File: src/rtl/hslp_pkg.sv
// Shared types and step constants for the sequenced 2Hx2H multiplier controller.
package hslp_pkg;

    typedef enum logic [1:0] {
        IDLE = 2'd0,
        MUL  = 2'd1,
        DONE = 2'd2
    } state_t;

    localparam logic [1:0] STEP_LL = 2'd0;
    localparam logic [1:0] STEP_LH = 2'd1;
    localparam logic [1:0] STEP_HL = 2'd2;
    localparam logic [1:0] STEP_HH = 2'd3;

    // Left shift applied to the partial product issued at each step.
    function automatic int unsigned step_shift(input logic [1:0] step, input int unsigned half_w);
        case (step)
            STEP_LL:          return 0;
            STEP_LH, STEP_HL: return half_w;
            default:          return 2 * half_w;
        endcase
    endfunction

endpackage

File: src/rtl/hslp_seq_ctrl_if.sv
// Operand, shared-multiplier and result signals of the sequencing controller.
interface hslp_seq_ctrl_if #(
    parameter int HALF_W = 4
) ();
    logic                  in_valid;
    logic                  in_ready;
    logic [2*HALF_W-1:0]   in_a;
    logic [2*HALF_W-1:0]   in_b;
    logic [3:0]            in_mode;
    logic [HALF_W-1:0]     m_a;
    logic [HALF_W-1:0]     m_b;
    logic                  m_approx;
    logic                  m_en;
    logic [2*HALF_W-1:0]   m_prod;
    logic                  out_valid;
    logic                  out_ready;
    logic [4*HALF_W-1:0]   out_prod;
    logic                  busy;

    modport master (
        input  in_valid, in_a, in_b, in_mode, m_prod, out_ready,
        output in_ready, m_a, m_b, m_approx, m_en, out_valid, out_prod, busy
    );

    modport slave (
        output in_valid, in_a, in_b, in_mode, m_prod, out_ready,
        input  in_ready, m_a, m_b, m_approx, m_en, out_valid, out_prod, busy
    );
endinterface

File: src/rtl/hslp_shift_acc.sv
// Product accumulator: adds the step-shifted partial product each enabled cycle, modulo 2^PROD_W.
module hslp_shift_acc
    import hslp_pkg::*;
#(
    parameter int HALF_W = 4
) (
    input  logic                  clk,
    input  logic                  rst,
    input  logic                  clr,
    input  logic                  en,
    input  logic [1:0]            step,
    input  logic [2*HALF_W-1:0]   din,
    output logic [4*HALF_W-1:0]   acc
);
    localparam int PROD_W = 4 * HALF_W;

    logic [PROD_W-1:0] addend;

    assign addend = PROD_W'(din) << step_shift(step, HALF_W);

    always_ff @(posedge clk or posedge rst) begin
        if (rst) begin
            acc <= '0;
        end else if (clr) begin
            acc <= '0;
        end else if (en) begin
            acc <= acc + addend;
        end
    end
endmodule

File: src/rtl/hslp_seq_ctrl.sv
// Time-multiplexes one HxH multiplier over four cycles (LL, LH, HL, HH) to build a 2Hx2H product.
module hslp_seq_ctrl
    import hslp_pkg::*;
#(
    parameter int HALF_W = 4
) (
    input  logic          clk,
    input  logic          rst,
    hslp_seq_ctrl_if.master bus
);
    localparam int OP_W   = 2 * HALF_W;
    localparam int PROD_W = 4 * HALF_W;

    state_t              state, state_nx;
    logic [1:0]          cnt;
    logic [OP_W-1:0]     a_q, b_q;
    logic [3:0]          mode_q;
    logic [PROD_W-1:0]   acc;
    logic                accept;
    logic                in_ready, m_en, out_valid, busy;

    always_ff @(posedge clk or posedge rst) begin
        if (rst) state <= IDLE;
        else     state <= state_nx;
    end

    always_comb begin
        state_nx  = state;
        accept    = 1'b0;
        in_ready  = 1'b0;
        m_en      = 1'b0;
        out_valid = 1'b0;
        busy      = 1'b0;
        case (state)
            IDLE: begin
                in_ready = 1'b1;
                if (bus.in_valid) begin
                    accept   = 1'b1;
                    state_nx = MUL;
                end
            end
            MUL: begin
                m_en = 1'b1;
                busy = 1'b1;
                if (cnt == STEP_HH) state_nx = DONE;
            end
            DONE: begin
                out_valid = 1'b1;
                busy      = 1'b1;
                if (bus.out_ready) state_nx = IDLE;
            end
            default: state_nx = IDLE;
        endcase
    end

    always_ff @(posedge clk or posedge rst) begin
        if (rst) begin
            cnt    <= '0;
            a_q    <= '0;
            b_q    <= '0;
            mode_q <= '0;
        end else if (accept) begin
            cnt    <= '0;
            a_q    <= bus.in_a;
            b_q    <= bus.in_b;
            mode_q <= bus.in_mode;
        end else if (m_en) begin
            cnt <= cnt + 2'd1;
        end
    end

    hslp_shift_acc #(
        .HALF_W(HALF_W)
    ) u_acc (
        .clk  (clk),
        .rst  (rst),
        .clr  (accept),
        .en   (m_en),
        .step (cnt),
        .din  (bus.m_prod),
        .acc  (acc)
    );

    // cnt bit1 selects the A half, bit0 the B half; operands are zeroed outside MUL.
    assign bus.m_a      = m_en ? (cnt[1] ? a_q[OP_W-1:HALF_W] : a_q[HALF_W-1:0]) : '0;
    assign bus.m_b      = m_en ? (cnt[0] ? b_q[OP_W-1:HALF_W] : b_q[HALF_W-1:0]) : '0;
    assign bus.m_approx = m_en & mode_q[cnt];
    assign bus.m_en     = m_en;
    assign bus.in_ready = in_ready;
    assign bus.out_valid = out_valid;
    assign bus.out_prod = out_valid ? acc : '0;
    assign bus.busy     = busy;
endmodule

File: src/flat_wrapper.sv
// flat-port wrapper written by rule: the top's interface ports become plain ports
module hslp_seq_ctrl_flat import hslp_pkg::*;
#(
    parameter int HALF_W = 4
)
  (clk, rst, bus_in_valid, bus_in_a, bus_in_b, bus_in_mode, bus_m_prod, bus_out_ready, bus_in_ready, bus_m_a, bus_m_b, bus_m_approx, bus_m_en, bus_out_valid, bus_out_prod, bus_busy);
  hslp_seq_ctrl_if #(.HALF_W(HALF_W)) bus_i ();
  input  logic clk;
  input  logic rst;
  input wire logic [$bits(bus_i.in_valid)-1:0] bus_in_valid;
  input wire logic [$bits(bus_i.in_a)-1:0] bus_in_a;
  input wire logic [$bits(bus_i.in_b)-1:0] bus_in_b;
  input wire logic [$bits(bus_i.in_mode)-1:0] bus_in_mode;
  input wire logic [$bits(bus_i.m_prod)-1:0] bus_m_prod;
  input wire logic [$bits(bus_i.out_ready)-1:0] bus_out_ready;
  output wire logic [$bits(bus_i.in_ready)-1:0] bus_in_ready;
  output wire logic [$bits(bus_i.m_a)-1:0] bus_m_a;
  output wire logic [$bits(bus_i.m_b)-1:0] bus_m_b;
  output wire logic [$bits(bus_i.m_approx)-1:0] bus_m_approx;
  output wire logic [$bits(bus_i.m_en)-1:0] bus_m_en;
  output wire logic [$bits(bus_i.out_valid)-1:0] bus_out_valid;
  output wire logic [$bits(bus_i.out_prod)-1:0] bus_out_prod;
  output wire logic [$bits(bus_i.busy)-1:0] bus_busy;
  assign bus_i.in_valid = bus_in_valid;
  assign bus_i.in_a = bus_in_a;
  assign bus_i.in_b = bus_in_b;
  assign bus_i.in_mode = bus_in_mode;
  assign bus_i.m_prod = bus_m_prod;
  assign bus_i.out_ready = bus_out_ready;
  assign bus_in_ready = bus_i.in_ready;
  assign bus_m_a = bus_i.m_a;
  assign bus_m_b = bus_i.m_b;
  assign bus_m_approx = bus_i.m_approx;
  assign bus_m_en = bus_i.m_en;
  assign bus_out_valid = bus_i.out_valid;
  assign bus_out_prod = bus_i.out_prod;
  assign bus_busy = bus_i.busy;
  hslp_seq_ctrl #(.HALF_W(HALF_W)) u_core (.clk(clk), .rst(rst), .bus(bus_i));
endmodule
File: config.mk
export PLATFORM = asap7
export DESIGN_NAME = hslp_seq_ctrl_flat
export DESIGN_NICKNAME = d
export VERILOG_FILES = /design/src/rtl/hslp_pkg.sv /design/src/rtl/hslp_seq_ctrl_if.sv /design/src/rtl/hslp_shift_acc.sv /design/src/rtl/hslp_seq_ctrl.sv /design/src/flat_wrapper.sv
export SDC_FILE = /design/constraint.sdc
export NUM_CORES = 1
export LEC_CHECK = 0
export CORE_ASPECT_RATIO = 0.8
export CORE_MARGIN = 1
export CORE_UTILIZATION = 50
export CORNER = BC
export CTS_BUF_LIST = BUFx8_ASAP7_75t_R
export DETAILED_ROUTE_END_ITERATION = 10
export DONT_BUFFER_PORTS = 1
export PLACE_DENSITY = 0.76
export SLEW_MARGIN = 15
export SYNTH_ARGS = -nofsm -noshare
export SYNTH_HDL_FRONTEND = slang
export SYNTH_SLANG_ARGS = --single-unit
File: constraint.sdc
# times in ps, capacitances in fF
create_clock -name clk -period 380 [get_ports clk]
set_input_delay 114 -clock clk [delete_from_list [all_inputs] [get_ports clk]]
set_output_delay 114 -clock clk [all_outputs]
set_load 5 [all_outputs]
==> impl_results.md, run 1 <==
* Final Net Count at 449
* Vias in the first global route at 3353
* Most area-consuming cells after synthesis: DFFASRHQNx1, OA21x2, AO21x1
* Outcome: complete, no violations
* Area growth syn-to-layout at 7.709%
* DRC at 0
* Final setup TNS at 0 ps
* Number of I/O port buffers at 0
* Arr. time, crit path at 371 ps
* Final Total Pwr at 1.604 mW
* Final Cycle Share at 88.94%
* CTS max path bufs at 2
* Top-area cell type share of the netlist area at 31.07%
* Cts hold-fix bufs at 0
* DR vias at 3775
* First-pass GRT wire length at 1696 um
* Slew @ Worst Pin at 167.1 ps
* Drt pass-1 iters at 4
* Die ar. at 141.4 um^2
* Final Critical Period at 338.0 ps
* Placer Congestion at 0.5595
* Sink Count at 40
* Gr usage total at 9.261%
* Setup Buffers After CTS at 0
* Sequential area share after synthesis at 31.07%
* Share of cells above drive strength 1 at 30.38%
* Multi-input gate area at 30.14 um^2
* Worst vdd ir at 9.735 mV
* Worst slew margin at 47.77%
* Worst setup EP type: register
* Max-slew violations at 0
* Commonest cells in the netlist: DFFASRHQNx1, AO21x1, INVx1
* Leakage at 28.43 nW
* Fmax at 2.959 GHz
* Root Driver: BUFx8
* Width of the die at 13.05 um
* Max_cap viols at 0
* Largest net degree at the start of global routing at 32
* Crit-path max FO at 13
* Detailed-route wire length per cell at 2.230 um
* Routed Antenna Nets at 0
* Later-pin clock latency in the skew report at 38 ps
* FFs w/ async S/R, synth at 100.0%
* Number of synthesized register bits at 40
* Post-Synthesis Cells at 384
* Register area at 15.16 um^2
* Num CTS Buffers at 5
* CTS tree: built
* Final setup viols at 0
* Final hold vios at 0
* Clock Skews at 2.469 ps
* Post-CTS resize count at 0
* Crit Path Class: reg2reg
* Critical Path RT at 413 ps
* Clk slew on worst S/H paths at 16 ps
* FP Rows at 32
* Worst Setup Start Kind: register
* Initial drt markers at 87
* Synth cell types at 39
* I/O pin count at 61
* Starting Density at 51.27%
* Post-synthesis cell area at 48.80 um^2
* Die H at 10.84 um
* Detailed Place HPWL at 805.6 um
* Main synth FF type: DFFASRHQNx1
* Most numerous cell in the Yosys netlist: DFFASRHQNx1
* RSZ-0062 raised after global routing: false
* Yosys Warn Count at 1
* N_diodes at 0
* Vias per Instance at 7.832
* Area leader, netlist: DFFASRHQNx1
* Core Box Area at 95.18 um^2
* Fillers at 492
* Max H-tree Level at 2
* PD cells at 30510 nW/um^2
* Grt total ovfl at 0
* Mean area per synthesized cell at 0.1271 um^2
* WL final at 1075 um
* Hold Path Class: reg2reg
==> cell families (layout without fill, tap and decap cells) <==
| logic type | Yosys count | count (layout) | synth area share (%) |
|---|---|---|---|
| fa+ha+maj | 8 | 8 | 2.151 |
| flops | 40 | 40 | 31.07 |
| compound gates | 127 | 127 | 28.95 |
| xor+xnor | 22 | 22 | 7.230 |
| buf+inv | 61 | 56 | 7.081 |
| simple gates | 125 | 125 | 23.42 |
| other cells | 1 | 40 | 0.08963 |
==> path summary, 6_finish.rpt <==
path / endpoint / slack, ps / start / cells after the start
min reg2reg: u_core.b_q[0] / 49 / u_core.b_q[0] / 2
max reg2reg: u_core.u_acc.acc[15] / 42 / u_core.cnt[0] / 9
max: u_core.u_acc.acc[15] / 42 / u_core.cnt[0] / 9
min: u_core.b_q[0] / 49 / u_core.b_q[0] / 2
min in group asynchronous: u_core.u_acc.acc[2] / 102 / rst / 1
max in group asynchronous: u_core.cnt[1] / 197 / rst / 2
==> area by class of cell <==
| cell class | instances | area share [%] |
|---|---|---|
| clock buffer | 5 | 1.664 |
| tap | 64 | 3.551 |
| timing repair buffer | 9 | 1.498 |
| sequential | 40 | 28.85 |
| inverter | 39 | 3.273 |
| tie | 40 | 3.329 |
| multi-input combinational | 282 | 57.34 |
| clock inverter | 3 | 0.4993 |
==> through the flow <==
stage                     cells  cell area (um^2)  setup WS (ps)  utilization [%]  hold slack (ps)
after floorplan             423             50.51          35.24                -            46.97
after global placement      474             51.42          28.01            54.03            48.60
after detailed placement    474             51.42          23.55            54.03            48.49
after CTS                   482             52.56          42.34            55.22            49.05
after global routing        482             52.56          34.33            55.22            50.18
final                       482             52.56          42.02            55.22            48.67
==> cell usage in the layout (no fill, tap or decap), drive strengths merged <==
| cell | netlist | routed |
|---|---|---|
| INV | 39 | 42 |
| DFFASRHQN | 40 | 40 |
| TIEHI | 1 | 40 |
| AO21 | 38 | 38 |
| NAND2 | 38 | 38 |
| OA21 | 36 | 36 |
| AND3 | 28 | 28 |
| XNOR2 | 17 | 17 |
| OA211 | 15 | 15 |
| OAI21 | 14 | 14 |
| AND2 | 14 | 14 |
| BUF | 22 | 14 |
| NOR2 | 13 | 13 |
| OR3 | 9 | 9 |
| MAJ | 8 | 8 |
| OR2 | 7 | 7 |
| AND4 | 7 | 7 |
| XOR2 | 5 | 5 |
| OR4 | 5 | 5 |
| AO32 | 4 | 4 |
| AOI21 | 3 | 3 |
| AOI211 | 3 | 3 |
| OAI22 | 3 | 3 |
| AO221 | 3 | 3 |
| AO22 | 2 | 2 |
| OA31 | 2 | 2 |
| OR5 | 2 | 2 |
| NAND3 | 2 | 2 |
| OA33 | 1 | 1 |
| AO31 | 1 | 1 |
| AOI221 | 1 | 1 |
| AO211 | 1 | 1 |
==> flip-flops by register name, summed over array words and instances (netlist names) <==
| register | cells |
|---|---|
| u_core.u_acc.acc | 16 |
| u_core.b_q | 8 |
| u_core.a_q | 8 |
| u_core.cnt | 2 |
| u_core.state | 2 |
| u_core.mode_q | 4 |
==> per-layer routing <==
layer / wire (um) / GRT usage (%) / share of wire, %
M2: 390 / 22.91 / 36
M3: 485 / 16.96 / 45
M4: 154 / 3.516 / 14
M5: 43 / 2.348 / 4.0
M6: 0 / 0 / 0
M7: 0 / 0 / 0
==> power by group <==
group	switching [mW]	internal, mW	total, mW
clock network	0.0642	0.0649	0.129
logic	0.584	0.528	1.11
registers	0.0898	0.273	0.363
==> critical path: stages, from the launching register on <==
cell and delay, ps:
DFFASRHQNx1 65, INVx1 43, OA211x2 48, OR2x2 25, XNOR2x2 24, AND3x1 27
AND2x2 26, OA211x2 27, OR5x1 32, OA21x2 13
(Power assumes the default switching activity.)
==> inputs of run 2 (changes only) <==
- CORE_MARGIN: 1 -> 0.5
==> run 2 against run 1 <==
Compared with the run above:
- worst setup slack lost 13 ps
- register-to-register slack worse by 6 ps
- routed wire length down 7.2%
- combinational power is essentially flat
- largest power group unchanged
- critical path depth fell by 5
==> impl_results.md, run 2 (same netlist as run 1, synthesis figures left out) <==
* Gr usage total at 10.22% (+0.96 points)
* Die H at 9.836 um (-9.2%)
* PD cells at 30330 nW/um^2 (-0.58%)
* Worst Setup Start Kind: register
* Max-slew violations at 0 (unchanged)
* Final hold vios at 0 (unchanged)
* Num CTS Buffers at 5 (unchanged)
* Cell Area, Placed at 51.42 um^2 (unchanged)
* Cells after DPL at 474 (unchanged)
* Register area at 15.16 um^2 (unchanged)
* Initial drt markers at 87 (unchanged)
* Worst slack at placement at 26.06 ps (+2.519 ps)
* I/O pin count at 61 (unchanged)
* DRC at 0 (unchanged)
* RSZ-0062 raised after global routing: false
* Final Net Count at 449 (unchanged)
* Grt total ovfl at 0 (unchanged)
* Area growth syn-to-layout at 7.649% (about the same)
* Vias per Instance at 7.672 (-2.0%)
* Die ar. at 118.5 um^2 (-16%)
* Final Total Pwr at 1.594 mW (-0.64%)
* Top Registers: u_core.u_acc.acc (16), u_core.a_q (8), u_core.b_q (8)
* Vias in the first global route at 3336 (-0.51%)
* Number of I/O port buffers at 0 (unchanged)
* First-pass GRT wire length at 1573 um (-7.3%)
* Leakage at 28.39 nW (-0.11%)
* WL final at 998 um (-7.2%)
* Final Critical Period at 351.0 ps (+13.03 ps)
* Cts hold-fix bufs at 0 (unchanged)
* Slew @ Worst Pin at 97.11 ps (-70.03 ps)
* Detailed-route wire length per cell at 2.071 um (-7.2%)
* Max H-tree Level at 2 (unchanged)
* Hold Path Class: reg2reg
* Post-route cell area at 52.53 um^2 (about the same)
* Setup Buffers After CTS at 0 (unchanged)
* Max FFs per register at 16 (unchanged)
* Sink Count at 40 (unchanged)
* Starting Density at 51.52% (+0.25 points)
* Root Driver: BUFx8
* FP Rows at 32 (unchanged)
* Final Cycle Share at 92.37% (+3.4 points)
* Final setup viols at 0 (unchanged)
* Most frequent cells in the layout: DFFASRHQNx1, TIEHIx1, INVx1
* CTS tree: built
* Largest register by flop count: u_core.u_acc.acc
* N_diodes at 0 (unchanged)
* Share of cells above drive strength 1 at 30.14% (-0.24 points)
* Worst slew margin at 69.65% (+22 points)
* Fin cells at 482 (unchanged)
* Width of the die at 12.05 um (-7.7%)
* Post-CTS resize count at 0 (unchanged)
* Max_cap viols at 0 (unchanged)
* Crit Path Class: reg2out
* Clock Skews at 2.646 ps (+0.1764 ps)
* Multi-input gate area at 30.14 um^2 (unchanged)
* Arr. time, crit path at 237 ps (-134 ps)
* Detailed Place HPWL at 751.1 um (-6.8%)
* Fmax at 2.849 GHz (-3.7%)
* Routed Antenna Nets at 0 (unchanged)
* Placer Congestion at 0.5729 (+2.4%)
* Core Box Area at 94.71 um^2 (-0.49%)
* Critical Path RT at 266 ps (-147 ps)
* Worst vdd ir at 11.31 mV (+16%)
* Worst setup EP type: primary output
* Final core occ at 55.46% (+0.24 points)
* Clk slew on worst S/H paths at 13 ps (-3 ps)
* Slack of the critical path at 28.99 ps (-13.03 ps)
* Crit-path max FO at 16 (+3)
* Later-pin clock latency in the skew report at 37 ps (about the same)
* Fillers at 546 (+11%)
* Largest net degree at the start of global routing at 41 (+28%)
* DR vias at 3698 (-2.0%)
* Hold slack at 49.40 ps (+0.7284 ps)
* Drt pass-1 iters at 4 (unchanged)
* Outcome: complete, no violations
* Final setup TNS at 0 ps (unchanged)
* CTS max path bufs at 2 (unchanged)
run 2: changes by cell type in the layout (fill, tap and decap cells not counted):
cell and delta:
INVx1 +1, INVx3 -1
run 2: where the power goes:
group          switching, mW  internal [mW]  leakage, nW
clock network         0.0615         0.0641        0.924
logic                  0.570          0.528         22.8
registers             0.0970          0.273         4.72
total                  0.728          0.865         28.4
run 2: per-layer routing:
layer	routed length [um]	global-route usage, %	up-vias	share of wire (%)
M5	30	2.420	0	3.0
M2	395	24.99	2056	40
M1	-	-	1365	-
M4	96	2.625	40	9.6
M7	0	0	-	0
M3	476	19.88	237	48
M6	0	0	0	0
run 2: worst paths after layout:
kind	to	slack, ps	cells after the start	startpoint
setup / recovery	bus_m_b[2]	29	4	u_core.state[0]
hold / removal	u_core.b_q[2]	49	2	u_core.b_q[2]
setup reg to reg	u_core.u_acc.acc[15]	36	9	u_core.cnt[0]
hold reg to reg	u_core.b_q[2]	49	2	u_core.b_q[2]
max in group asynchronous	u_core.cnt[0]	265	2	rst
min in group asynchronous	u_core.b_q[1]	91	2	rst
run 2: critical path: stages (launching register included):
cell and delay (ps):
DFFASRHQNx1 64, INVx1 28, NAND2x1 19, INVx1 34, OA211x2 51
run 2: final cells by class:
cell class              count  area share [%]
multi-input cells         282           57.37
clock buffers               5           1.665
tie cells                  40           3.331
flip-flops and latches     40           28.86
inverters                  39           3.275
repair buffers              9           1.499
well taps                  64           3.553
clock inverters             3          0.4441
==> inputs of run 3 (changes only) <==
- GPL_TIMING_DRIVEN: unset -> 0
==> run 3 against run 2 <==
Compared with the run above:
- global-route usage rose by 0.44 points
- worst setup slack improved by 2.9 ps
- flip-flop and latch count did not move
- critical path type unchanged
- largest cell class unchanged
- register-to-register slack improved by 38 ps
- clock-buffer cell count did not move
- routed wire length rose by 4.3%
- critical path depth rose by 1
==> impl_results.md, run 3 (same netlist as run 1, synthesis figures left out) <==
* Outcome: complete, no violations
* Max H-tree Level at 2 (unchanged)
* DR vias at 3800 (+2.8%)
* Num CTS Buffers at 5 (unchanged)
* Worst slew margin at 76.53% (+6.9 points)
* N_diodes at 0 (unchanged)
* Area growth syn-to-layout at 10.46%
* WL final at 1041 um (+4.3%)
* Sink Count at 40 (unchanged)
* Die H at 9.836 um (unchanged)
* Fmax at 2.873 GHz (+0.84%)
* Drt pass-1 iters at 4 (unchanged)
* Most frequent cells in the layout: DFFASRHQNx1, TIEHIx1, INVx1, AO21x1, NAND2x1
* Worst slack at placement at 24.20 ps (-1.862 ps)
* Leakage at 29.52 nW (+4.0%)
* Top Registers: u_core.u_acc.acc (16), u_core.a_q (8), u_core.b_q (8)
* CTS tree: built
* FP Rows at 32 (unchanged)
* Core Box Area at 94.71 um^2 (unchanged)
* Final Cycle Share at 91.60% (-0.77 points)
* Clk slew on worst S/H paths at 14 ps (+2 ps)
* RSZ-0062 raised after global routing: false
* Slack of the critical path at 31.92 ps (+2.927 ps)
* Hold Path Class: reg2reg
* Max incr delay on CP at 54 ps (-10 ps)
* Starting Density at 51.52% (unchanged)
* Largest net degree at the start of global routing at 41 (unchanged)
* Clock Skews at 2.452 ps (-0.1931 ps)
* Die ar. at 118.5 um^2 (unchanged)
* Initial drt markers at 104 (+20%)
* Post-CTS resize count at 0 (unchanged)
* Detailed-route wire length per cell at 2.095 um (+1.2%)
* Final hold vios at 0 (unchanged)
* Grt total ovfl at 0 (unchanged)
* WP buf/inv at 3 (+1)
* Number of I/O port buffers at 0 (unchanged)
* Multi-input gate area at 30.14 um^2 (unchanged)
* Final Critical Period at 348.1 ps (-2.927 ps)
* Max-slew violations at 0 (unchanged)
* Routed Antenna Nets at 0 (unchanged)
* Cts hold-fix bufs at 0 (unchanged)
* Detailed Place HPWL at 790.3 um (+5.2%)
* Max FFs per register at 16 (unchanged)
* Root Driver: BUFx8
* Crit Path Class: reg2out
* First-pass GRT wire length at 1633 um (+3.8%)
* Arr. time, crit path at 234 ps (-3 ps)
* PD cells at 30120 nW/um^2 (-0.72%)
* Vias per Instance at 7.646 (-0.34%)
* Width of the die at 12.05 um (unchanged)
* Final Net Count at 464 (+3.3%)
* Worst vdd ir at 10.74 mV (-5.1%)
* Share of cells above drive strength 1 at 32.79% (+2.7 points)
* I/O pin count at 61 (unchanged)
* Slew @ Worst Pin at 75.10 ps (-22.01 ps)
* Crit-path max FO at 10 (-6)
* CP most frequent cell: INVx1
* Gr usage total at 10.66% (+0.44 points)
* Later-pin clock latency in the skew report at 38 ps (about the same)
* Critical Path RT at 266 ps (about the same)
* Placer Congestion at 0.5783 (+0.94%)
* Worst setup EP type: primary output
* CP max-delay cell: DFFASRHQNx1
* CTS max path bufs at 2 (unchanged)
* Worst Setup Start Kind: register
* Final setup TNS at 0 ps (unchanged)
* CP top delay family: buffers and inverters
* Fillers at 537 (-1.6%)
* Setup Buffers After CTS at 0 (unchanged)
* Final setup viols at 0 (unchanged)
* Vias in the first global route at 3351 (+0.45%)
* Largest register by flop count: u_core.u_acc.acc
* Crit-path cells: INVx1 -> NAND2x1 -> INVx1 -> BUFx2 -> OA211x2
* Max_cap viols at 0 (unchanged)
* DRC at 0 (unchanged)
* Register area at 15.16 um^2 (unchanged)
==> run 3: cell types whose count changed in the layout (fill, tap and decap cells not counted) <==
cell | previous run | this run
BUFx6f | 0 | 2
BUFx2 | 0 | 19
INVx1 | 39 | 38
BUFx12 | 0 | 1
BUFx4f | 0 | 1
BUFx3 | 9 | 1
INVx4 | 1 | 2
==> run 3: path summary, 6_finish.rpt <==
path | start | to | depth (start not counted) | slack [ps]
worst min-delay path | u_core.b_q[1] | u_core.b_q[1] | 2 | 49
worst max register to register | u_core.cnt[0] | u_core.u_acc.acc[15] | 11 | 74
min in group asynchronous | rst | u_core.u_acc.acc[8] | 1 | 79
worst min register to register | u_core.b_q[1] | u_core.b_q[1] | 2 | 49
worst max-delay path | u_core.state[0] | bus_m_a[2] | 5 | 32
max in group asynchronous | rst | u_core.cnt[0] | 3 | 225
==> run 3: area by class of cell <==
class / instances / area share, %
buffer: 22 / 3.219
clock buffer: 5 / 1.623
clock inverter: 3 / 0.5139
inverter: 39 / 3.192
multi-input combinational: 282 / 55.91
sequential: 40 / 28.13
tap: 64 / 3.462
tie: 40 / 3.246
timing repair buffer: 2 / 0.7033
==> run 3: report_power, final <==
part,switching [mW],internal (mW),total (mW)
clock,0.0650,0.0651,0.130
sequential,0.0686,0.273,0.342
combinational,0.608,0.543,1.15
==> run 3: metrics by stage <==
stage / util, % / total power, mW / cells / instance area [um^2] / hold slack (ps)
after CTS: 56.51 / 1.617 / 495 / 53.52 / 49.49
final: 56.91 / 1.623 / 497 / 53.90 / 49.30
after global placement: 55.30 / 1.474 / 487 / 52.37 / 48.62
after floorplan: - / 1.389 / 423 / 50.51 / 46.97
after global routing: 56.91 / 1.674 / 497 / 53.90 / 50.65
after detailed placement: 55.30 / 1.487 / 487 / 52.37 / 48.51
==> run 3: layer usage <==
metal	part of all wire, %	routed length, um	GRT usage [%]	up-vias
M1	-	-	-	1395
M2	38	397	26.18	2110
M3	46	474	19.98	253
M4	13	134	3.290	42
M5	3.4	35	2.806	0
M6	0	0	0	0
M7	0	0	0	-
==> run 3: worst register-to-register path: stages (launching register included) <==
cell and delay [ps]:
DFFASRHQNx1 54, BUFx2 32, NOR2x1 31, NAND2x1 30, XOR2x2 35, AND3x1 18, BUFx2 21, NAND2x1 10
AND3x1 13, AO21x1 16, OR5x1 30, OA21x2 13
